--- src/rtl/mux4_rr_arbiter.sv ---
// rtl/mux4_rr_arbiter.sv - round-robin arbiter and select sequencer for a shared 4:1 mux
module mux4_rr_arbiter #(
    parameter int MAX_HOLD = 8,
    parameter int CW       = $clog2(MAX_HOLD + 1)
) (
    input  logic       clk,
    input  logic       rst_n,
    input  logic [3:0] req,
    input  logic       done,
    output logic [3:0] grant,
    output logic       s1,
    output logic       s0,
    output logic       busy,
    output logic       timeout
);

    typedef enum logic [1:0] {
        IDLE  = 2'd0,
        GRANT = 2'd1,
        GAP   = 2'd2
    } state_t;

    // With MAX_HOLD=0 the derived width collapses to zero; keep one bit so the counter stays legal.
    localparam int HW = (CW > 0) ? CW : 1;
    localparam logic [HW-1:0] HOLD_LAST = HW'((MAX_HOLD > 0) ? (MAX_HOLD - 1) : 0);

    state_t          state_q, state_d;
    logic [3:0]      grant_q, grant_d;
    logic [1:0]      sel_q, sel_d;
    logic [1:0]      ptr_q, ptr_d;
    logic [HW-1:0]   hold_q, hold_d;
    logic            timeout_q, timeout_d;

    logic [1:0]      pick;
    logic [1:0]      idx;
    logic            release_own;

    // First requester in the order ptr, ptr+1, ptr+2, ptr+3; walking backwards lets the earliest win.
    always_comb begin
        pick = ptr_q;
        idx  = ptr_q;
        for (int i = 3; i >= 0; i--) begin
            idx = ptr_q + 2'(i);
            if (req[idx]) begin
                pick = idx;
            end
        end
    end

    // Next-state logic: arbitrate in IDLE, hold/release in GRANT, single dead cycle in GAP.
    always_comb begin
        state_d     = state_q;
        grant_d     = grant_q;
        sel_d       = sel_q;
        ptr_d       = ptr_q;
        hold_d      = hold_q;
        timeout_d   = 1'b0;
        release_own = 1'b0;
        case (state_q)
            IDLE: begin
                if (|req) begin
                    state_d = GRANT;
                    grant_d = 4'b0001 << pick;
                    sel_d   = pick;
                    hold_d  = '0;
                end
            end
            GRANT: begin
                if (done || !req[sel_q]) begin
                    release_own = 1'b1;
                end else if ((MAX_HOLD != 0) && (hold_q == HOLD_LAST)) begin
                    release_own = 1'b1;
                    timeout_d   = 1'b1;
                end else if (MAX_HOLD != 0) begin
                    hold_d = hold_q + 1'b1;
                end
                // Selects keep the old owner index so the mux does not switch while grant is low.
                if (release_own) begin
                    state_d = GAP;
                    grant_d = 4'b0000;
                    ptr_d   = sel_q + 2'd1;
                end
            end
            GAP: begin
                state_d = IDLE;
            end
            default: begin
                state_d = IDLE;
                grant_d = 4'b0000;
            end
        endcase
    end

    // State and output registers; reset acts immediately, even mid-grant.
    always_ff @(posedge clk or negedge rst_n) begin
        if (!rst_n) begin
            state_q   <= IDLE;
            grant_q   <= 4'b0000;
            sel_q     <= 2'd0;
            ptr_q     <= 2'd0;
            hold_q    <= '0;
            timeout_q <= 1'b0;
        end else begin
            state_q   <= state_d;
            grant_q   <= grant_d;
            sel_q     <= sel_d;
            ptr_q     <= ptr_d;
            hold_q    <= hold_d;
            timeout_q <= timeout_d;
        end
    end

    assign grant   = grant_q;
    assign s1      = sel_q[1];
    assign s0      = sel_q[0];
    assign busy    = (state_q == GRANT);
    assign timeout = timeout_q;

endmodule

--- config.mk ---
export PLATFORM = ihp-sg13g2
export DESIGN_NAME = mux4_rr_arbiter
export DESIGN_NICKNAME = d
export VERILOG_FILES = /design/src/rtl/mux4_rr_arbiter.sv
export SDC_FILE = /design/constraint.sdc
export NUM_CORES = 1
export LEC_CHECK = 0
export ABC_AREA = 1
export BUFFER_PORTS_ARGS = -buffer_cell sg13g2_buf_1
export CAP_MARGIN = 20
export CORE_AREA = 20 20 83 86
export DETAILED_ROUTE_END_ITERATION = 10
export DIE_AREA = 0 0 103 106
export PLACE_DENSITY_LB_ADDON = 0.08
export RECOVER_POWER = 25
export SYNTH_ARGS = -nofsm -noshare
export SYNTH_HDL_FRONTEND = slang
export SYNTH_SLANG_ARGS = --single-unit
--- constraint.sdc ---
create_clock -name clk -period 1.2 [get_ports clk]
set_input_delay 0.06 -clock clk [delete_from_list [all_inputs] [get_ports clk]]
set_output_delay 0.06 -clock clk [all_outputs]
set_load 0.02 [all_outputs]
==> results of run 1 <==
[per-layer routing]
metal	global-route usage, %	part of all wire [%]	up-vias
Metal1	-	-	456
Metal2	10.3	56	333
Metal3	6.71	44	2
Metal4	0	0	0
Metal5	0	0	-
[cell families (layout without fill, tap and decap cells)]
kind of cell           Yosys count  count (layout)  share of synthesized area [%]
AO/OA/AOI/OAI                   14              14                           7.67
buffers and inverters           15              41                           6.79
AND/OR/NAND/NOR                 79              79                           38.6
XOR/XNOR                         3               3                           2.63
flip-flops                      15              15                           44.4
[worst max-delay path, delay by kind of cell, from the launching register on]
family | cells | cell delay [ps]
AOI/OAI and AO/OA | 1 | 70
buffers and inverters | 1 | 110
DFF | 1 | 230
and+or+nand+nor | 6 | 550
[how the worst max path moves through the flow]
| stage | start | endpoint | slack [ps] | depth (start not counted) |
|---|---|---|---|---|
| finish | hold_q[0] | hold_q[2] | 120 | 8 |
| global route | ptr_q[0] | grant[3] | -30 | 12 |
| CTS | ptr_q[0] | grant[3] | 30 | 10 |
| detailed placement | ptr_q[0] | grant[3] | -30 | 11 |
| global placement | ptr_q[0] | grant[3] | 10 | 11 |
| floorplan | sel_q[0] | ptr_q[0] | 120 | 8 |
[layout by cell type (no fill, tap or decap), drive strengths merged]
cell type and instances:
nand2 49, buf 26, dfrbpq 15, xnor2 2, nor3 1, nand3 5
inv 15, nand2b 3, nor2 12, a21oi 5, o21ai 9, xor2 1
nand4 1, nor4 1, and2 1, nor2b 6
[final cells by class]
type                    instances  area (um^2)  area share [%]
multi-input cells              96          840            44.7
clock buffers                   5         45.4            2.41
inverters                      14         90.7            4.83
flip-flops and latches         15          737            39.2
clock inverters                 1         5.44           0.290
repair buffers                 21          161            8.59
[power by group through the flow]
stage | registers [uW] | logic (uW) | clock network, uW
global route | 1040 | 1190 | 221
global placement | 1030 | 927 | 0
floorplan | 1050 | 714 | 0
CTS | 1030 | 946 | 201
detailed placement | 1030 | 938 | 0
finish | 1030 | 1020 | 194
[what timing repair did]
item | in CTS | in global routing
resized for setup | 2 | 10
setup buffers | 0 | 3
pin swaps | 0 | 1
setup endpoints to repair | 5 | 6
[sequential cells by signal, indices dropped and copies added, names as in the netlist]
| register | flops |
|---|---|
| grant | 4 |
| hold_q | 4 |
| sel_q | 2 |
| ptr_q | 2 |
| timeout | 1 |
| state_q | 2 |
[Yosys cell counts]
master	count
o21ai_1	9
and2_1	1
nor2b_2	2
nor2_2	2
nand2_1	45
xnor2_1	2
nand2_2	4
nand4_1	1
inv_2	1
xor2_1	1
nor4_1	1
nor3_1	1
nor2b_1	4
nand2b_1	3
nor2_1	10
dfrbpq_1	15
inv_4	2
buf_8	1
nand3_1	5
a21oi_1	5
inv_1	11
[stage by stage]
| stage | setup TNS, ps | area, um^2 | util (%) |
|---|---|---|---|
| 6_report | 0 | 1880 | 49.8 |
| 3_5_place_dp | -57.2 | 1770 | 46.8 |
| 5_1_grt | -73.2 | 1880 | 49.8 |
| 4_1_cts | 0 | 1820 | 48.3 |
| 3_3_place_gp | 0 | 1770 | 46.8 |
| 2_1_floorplan | 0 | 1660 | - |
==> impl_results.md, run 1 <==
* Status: complete, no violations
* First-pass GRT wire length at 4840 um
* Startpoint types: flip-flop
* Fin cells at 152
* Drt first pass iters at 4
* Post-DP HPWL at 2210 um
* Worst r2r path cells at 8
* Skew-Pair Late Insertion Delay at 180 ps
* Synth top area cells: dfrbpq_1 44%, nand2_1 20%, o21ai_1 4.9%
* Post-route clock period utilization at 90.3%
* Hold Path Class: primary input to flip-flop
* CTS tree: done
* Dpl ws at -30.8 ps
* Hold EP: timeout
* IO buf count at 14
* Least-Margin Pin Slew at 239 ps
* Slew HR at 90.5%
* Via-to-Cell Ratio at 5.20
* Sw frac at 37.1%
* Hold Crit Depth at 4
* Synth warnings at 1
* Initial Utilization at 43.9%
* Max-fanout violation count at 0
* Die width at 103 um
* Fin. Hold Viols at 0
* Num CTS Buffers at 5
* RePlAce Congestion at 0.470
* WL/cell at 18.3 um
* Switching pwr at 833 uW
* Syn Area/Cell at 13.1 um^2
* Total power at 2240 uW
* Reg-to-Reg Start: hold_q[0]
* Longest Clk Path Bufs at 2
* Worst path cell trace: nand2_2, nor2b_1, nand2b_1, nand4_1, buf_2, nand2_2, o21ai_1, nor2b_1
* Share of cells above drive strength 1 at 18.4%
* FF-to-FF End: hold_q[2]
* Area grow syn2layout at 13.5%
* Number of clock sinks at 15
* Largest net degree at the start of global routing at 9
* Max_cap viols at 0
* Die Ht at 106 um
* Layout filler cell count at 239
* Grt ovf at 0
* Largest area contributor in the netlist: dfrbpq_1
* Post-Synthesis Cells at 126
* Fmax at 922 MHz
* Critical path class: flip-flop to flip-flop
* Worst path max stage delay at 230 ps
* LEAKAGE at 0.123 uW
* Top-area cell type share of the netlist area at 44.4%
* Hold Slack at 59.7 ps
* Part of the power in registers at 45.8%
* Synth cell types at 21
* Detailed Route Iter0 Violations at 40
* Min-delay src: done
* Core area at 3770 um^2
* Wire length on Metal4 at 0 um
* Cells after DPL at 143
* WL Metal2 at 1560 um
* Ant. Diodes at 0
* I/O pin count at 15
* Worst-path maximum fanout at 5
* Initial antenna violation count at 0
* Htree depth at 2
* Metal3 wire length at 1210 um
* Int Power at 1410 uW
* Max Clock Skew at 3.49 ps
* Register area share after synthesis at 44.4%
* Worst vdd ir at 15.2 mV
* WP data arrival at 1150 ps
* Slew Limit Fails at 0
* Vias in the first global route at 855
* Clock Power Share at 8.7%
* Final WL at 2780 um
* Worst Path Required at 1260 ps
* # setup viols final at 0
* Setup ws final at 116 ps
* P per Cell Area at 1190 nW/um^2
* Min Tclk post-route at 1080 ps
* Gate power share at 45.6%
* Hold buffer count at cts at 0
* Clock-pin slew on the worst setup and hold paths at 50 ps
* Drt drc at 0
* Rows at 16
* R2R setup slack at 120 ps
* Tapcells at 0
* Root Buffer: buf_2
* Synthesis-stage register bit count at 15
* Fin nets at 160
* Routed Antenna Nets at 0
* CP Capture Type: flip-flop
* Setup repair after global routing missed its margin: yes
* Via count at 791
* Total Die Area at 10,900 um^2
* Total GRT Usage at 4.12%
* Slowest cell on the critical path: dfrbpq_1
* Syn nets at 133
* Post-Syn Area at 1660 um^2
No activity file was read; power rests on OpenSTA's default activity.
==> run 2: changes to the inputs <==
- REMOVE_ABC_BUFFERS: default -> 1
- SKIP_LAST_GASP: default -> 1
- clock period: 1.2 -> 1.24 ns (I/O delays scaled with it)
==> run 2 against run 1 <==
Maximum frequency decreased by 3.1%. Largest power group unchanged. Combinational power decreased by 7%. Cell count down 1.3%. Largest cell class unchanged. Sequential cell count unchanged. Clock skew shrank 0.59 ps. First-iteration DRC count is 38% lower. Worst hold slack improved by 3.8 ps.
==> impl_results.md, run 2 (synthesis gave the netlist of run 1 again) <==
* IO buf count at 14
* Worst Path Required at 1300 ps
* Max_cap viols at 0
* Slew HR at 91.0%
* Die Ht at 106 um
* Part of the power in registers at 46.8%
* Sw frac at 36.6%
* Root Buffer: buf_2
* Initial antenna violation count at 0
* Slew Limit Fails at 0
* First-pass GRT wire length at 4640 um
* Rows at 16
* CTS tree: done
* Tapcells at 0
* # setup viols final at 0
* Worst vdd ir at 8.26 mV
* Htree depth at 2
* Clock-pin slew on the worst setup and hold paths at 50 ps
* Total Die Area at 10,900 um^2
* Via-to-Cell Ratio at 5.26
* Total power at 2140 uW
* RePlAce Congestion at 0.503
* LEAKAGE at 0.124 uW
* Share of cells above drive strength 1 at 16.0%
* Most frequent cells in the layout: 42 x nand2_1, 18 x buf_1, 14 x dfrbpq_1, 11 x inv_1, 9 x o21ai_1
* Post-Place Cell Area at 1770 um^2
* Layout filler cell count at 250
* Max-fanout violation count at 0
* Hold buffer count at cts at 0
* Max Clock Skew at 2.90 ps
* Clock Power Share at 8.8%
* Grt ovf at 0
* Detailed Route Iter0 Violations at 25
* Fin nets at 158
* Drt first pass iters at 4
* Core area at 3770 um^2
* Longest Clk Path Bufs at 2
* Fin. Hold Viols at 0
* Initial Utilization at 43.9%
* Die width at 103 um
* Routed Antenna Nets at 0
* Hold Path Class: primary input to flip-flop
* CP Capture Type: flip-flop
* Least-Margin Pin Slew at 226 ps
* WP data arrival at 1180 ps
* Number of clock sinks at 15
* I/O pin count at 15
* Setup repair after global routing missed its margin: yes
* Total GRT Usage at 3.93%
* Drt drc at 0
* Int Power at 1350 uW
* Post-route cell area at 1860 um^2
* Min Tclk post-route at 1120 ps
* Post-DP HPWL at 2120 um
* WL/cell at 18.0 um
* Gate power share at 44.4%
* Startpoint types: flip-flop
* Final WL at 2690 um
* Ant. Diodes at 0
* Vias in the first global route at 870
* Fmax at 894 MHz
* Worst-path maximum fanout at 8
* Switching pwr at 781 uW
* Critical path class: flip-flop to flip-flop
* Commonest non-fill, non-tap cell in the layout: nand2_1
* Largest net degree at the start of global routing at 9
* Num CTS Buffers at 5
* Area grow syn2layout at 12.3%
* P per Cell Area at 1150 nW/um^2
* Via count at 789
* Status: complete, no violations
* Skew-Pair Late Insertion Delay at 180 ps
* Post-route clock period utilization at 90.2%
-- run 2: cell count changes in the layout (fill, tap and decap cells not counted), sizes merged --
cell | previous run | this run
buf | 26 | 24
-- run 2: stage by stage --
stage / hold WS [ps] / util, % / cells / setup TNS (ps) / worst slack, ps
floorplan: 159 / - / 125 / 0 / 138
global placement: 251 / 46.8 / 143 / 0 / 79.2
detailed placement: 253 / 46.8 / 143 / 0 / 71.1
CTS: 54.8 / 48.2 / 149 / 0 / 49.7
global route: 84.7 / 49.3 / 150 / -3.08 / -3.08
finish: 63.5 / 49.3 / 150 / 0 / 121
-- run 2: power by group through the flow --
stage / logic, uW / registers [uW] / clock network [uW]
floorplan: 640 / 1030 / 0
global placement: 899 / 994 / 0
CTS: 901 / 992 / 195
global route: 1090 / 1020 / 212
finish: 948 / 999 / 189
detailed placement: 891 / 1000 / 0
-- run 2: repair_timing --
action / CTS / global route
setup buffers: 0 / 1
resized for setup: 0 / 9
endpoints found under the setup margin: 0 / 6
-- run 2: layout make-up --
cell class	instances	area (um^2)	area share, %
inverter	14	90.7	4.88
multi-input combinational	96	827	44.5
sequential	15	737	39.6
clock inverter	1	5.44	0.293
clock buffer	5	45.4	2.44
timing repair buffer	19	154	8.29
-- run 2: worst paths after layout --
path | startpoint | end | slack (ps) | depth (start not counted)
worst max-delay path | ptr_q[0] | grant[2] | 120 | 11
worst min-delay path | done | timeout | 60 | 4
worst max register to register | ptr_q[0] | grant[2] | 120 | 11
min in group asynchronous | rst_n | timeout | 210 | 1
worst min register to register | hold_q[3] | hold_q[3] | 280 | 1
max in group asynchronous | rst_n | grant[3] | 730 | 2
-- run 2: worst max-delay path: stages, from the launching register on --
cell	delay, ps
dfrbpq_2	220
buf_8	90
nor2_1	90
nor2_2	70
nand2_1	40
nor2b_2	120
nand2_1	90
nand2_1	40
nand2_1	50
nor2b_1	90
nand2_1	70
nand2_1	30
-- run 2: per-layer routing --
| layer | vias to the layer above | global-route usage [%] | routed length, um |
|---|---|---|---|
| Metal5 | - | 0 | 0 |
| Metal4 | 0 | 0 | 44 |
| Metal3 | 11 | 6.75 | 1280 |
| Metal2 | 323 | 9.33 | 1370 |
| Metal1 | 455 | - | - |
==> run 3: changes to the inputs <==
- CORE_AREA: 20 20 83 86 -> default
- CORE_MARGIN: default -> 20
- CORE_UTILIZATION: default -> 35
- DIE_AREA: 0 0 103 106 -> default
==> run 3 against run 2 <==
Core utilization decreased by 6.7 points. Critical path depth decreased by 1. Clock skew increased by 3.0 ps. Cell area rose by 0.39%. Largest power group unchanged.
==> impl_results.md, run 3 (synthesis gave the netlist of run 1 again) <==
* Status: complete, no violations
* CP dominant cell by count: nand2_1
* FF+latch area at 737 um^2
* Slew HR at 90.6%
* Switching pwr at 790 uW
* Hold Crit Depth at 4
* Rows at 17
* Post-DP HPWL at 2240 um
* CP Capture Type: flip-flop
* Worst Path Required at 1300 ps
* Routed Antenna Nets at 0
* Min Tclk post-route at 1090 ps
* Multi-input gate area at 827 um^2
* Number of clock sinks at 15
* Area grow syn2layout at 12.7%
* Worst path max stage delay at 230 ps
* Setup repair after global routing missed its margin: no
* Worst vdd ir at 11.4 mV
* Initial antenna violation count at 0
* CTS tree: done
* Clock-pin slew on the worst setup and hold paths at 50 ps
* Ant. Diodes at 0
* LEAKAGE at 0.161 uW
* Grt ovf at 0
* Number of cells on the critical path at 10
* Tapcells at 0
* Skew-Pair Late Insertion Delay at 180 ps
* P per Cell Area at 1150 nW/um^2
* Worst-path maximum fanout at 7
* Htree depth at 2
* Largest net degree at the start of global routing at 8
* Longest Clk Path Bufs at 2
* Initial Utilization at 37.8%
* Via count at 829
* # setup viols final at 0
* Hold Path Class: primary input to flip-flop
* I/O pin count at 15
* Total GRT Usage at 3.73%
* Sw frac at 36.9%
* Gate power share at 44.5%
* Startpoint types: flip-flop
* Part of the power in registers at 46.5%
* Die width at 109 um
* Int Power at 1350 uW
* First-pass GRT wire length at 4980 um
* Layout filler cell count at 296
* Fin. Hold Viols at 0
* IO buf count at 14
* Final setup TNS at 0 ps
* Post-Place Cell Area at 1780 um^2
* Post-route clock period utilization at 87.5%
* Fin nets at 160
* Clock Power Share at 8.9%
* Final WL at 2830 um
* Max_cap viols at 0
* Total Die Area at 11,800 um^2
* Die Ht at 109 um
* Most frequent cells in the layout: 41 x nand2_1, 19 x buf_1, 14 x dfrbpq_1, 11 x inv_1
* Drt drc at 0
* Worst r2r path cells at 10
* Root Buffer: buf_2
* Core area at 4380 um^2
* WP data arrival at 1150 ps
* Worst path cell trace: buf_4, xor2_1, nor2_1, nor2_1, nand2_1, nand3_1, nand2_1, nor2b_1, nand2_1, nand2_1
* Slowest cell on the critical path: dfrbpq_2
* Crit path max-delay family: simple AND/OR/NAND/NOR gates
* Detailed Route Iter0 Violations at 33
* Max-fanout violation count at 0
* Total power at 2140 uW
* Commonest non-fill, non-tap cell in the layout: nand2_1
* Least-Margin Pin Slew at 236 ps
* Hold Slack at 73.8 ps
* Drt first pass iters at 4
* Post-route cell area at 1870 um^2
* Via-to-Cell Ratio at 5.45
* Slew Limit Fails at 0
* WP buf/inv at 1
* Num CTS Buffers at 5
* Max Clock Skew at 5.93 ps
* WL/cell at 18.6 um
* Fmax at 921 MHz
* Share of cells above drive strength 1 at 16.4%
* RePlAce Congestion at 0.504
* Vias in the first global route at 870
* Critical path class: flip-flop to flip-flop
[run 3: per-stage QoR]
stage	worst slack [ps]	util, %	instances
2_1_floorplan	138	-	125
3_3_place_gp	71.1	40.6	145
3_5_place_dp	73.4	40.6	145
4_1_cts	52.9	41.8	151
5_1_grt	3.99	42.6	152
6_report	155	42.6	152
[run 3: final timing paths]
path | from | to | slack, ps
hold reg to reg | hold_q[3] | hold_q[3] | 280
setup / recovery | ptr_q[0] | grant[0] | 150
hold / removal | done | timeout | 70
max in group asynchronous | rst_n | grant[0] | 870
setup reg to reg | ptr_q[0] | grant[0] | 150
min in group asynchronous | rst_n | hold_q[3] | 100
[run 3: what timing repair did]
action,4_1_cts,5_1_grt
endpoints found under the setup margin,0,6
endpoints found under the hold margin,0,0
hold buffers,0,0
setup buffers,0,1
gates resized for setup,0,10
[run 3: layout make-up]
type	instances	share of cell area (%)
timing repair buffer	21	8.65
sequential	15	39.5
inverter	14	4.86
clock inverter	1	0.292
multi-input combinational	96	44.3
clock buffer	5	2.43
[run 3: power groups by stage]
stage          Clock (uW)  Sequential (uW)  Combinational, uW
2_1_floorplan           0             1030                640
3_3_place_gp            0              997                905
3_5_place_dp            0             1000                902
4_1_cts               200              991                912
5_1_grt               222             1020               1090
6_report              191              996                953
[run 3: worst register-to-register path: stages, from the launching register on]
cell and delay, ps:
dfrbpq_2 230, buf_4 120, xor2_1 130, nor2_1 60
nor2_1 60, nand2_1 80, nand3_1 50, nand2_1 60
nor2b_1 90, nand2_1 70, nand2_1 30
[run 3: routing by layer]
metal | wire length [um] | track usage, % | up-vias
Metal5 | 0 | 0 | -
Metal4 | 58 | 0 | 0
Metal3 | 1390 | 6.48 | 18
Metal2 | 1390 | 8.69 | 353
Metal1 | - | - | 458
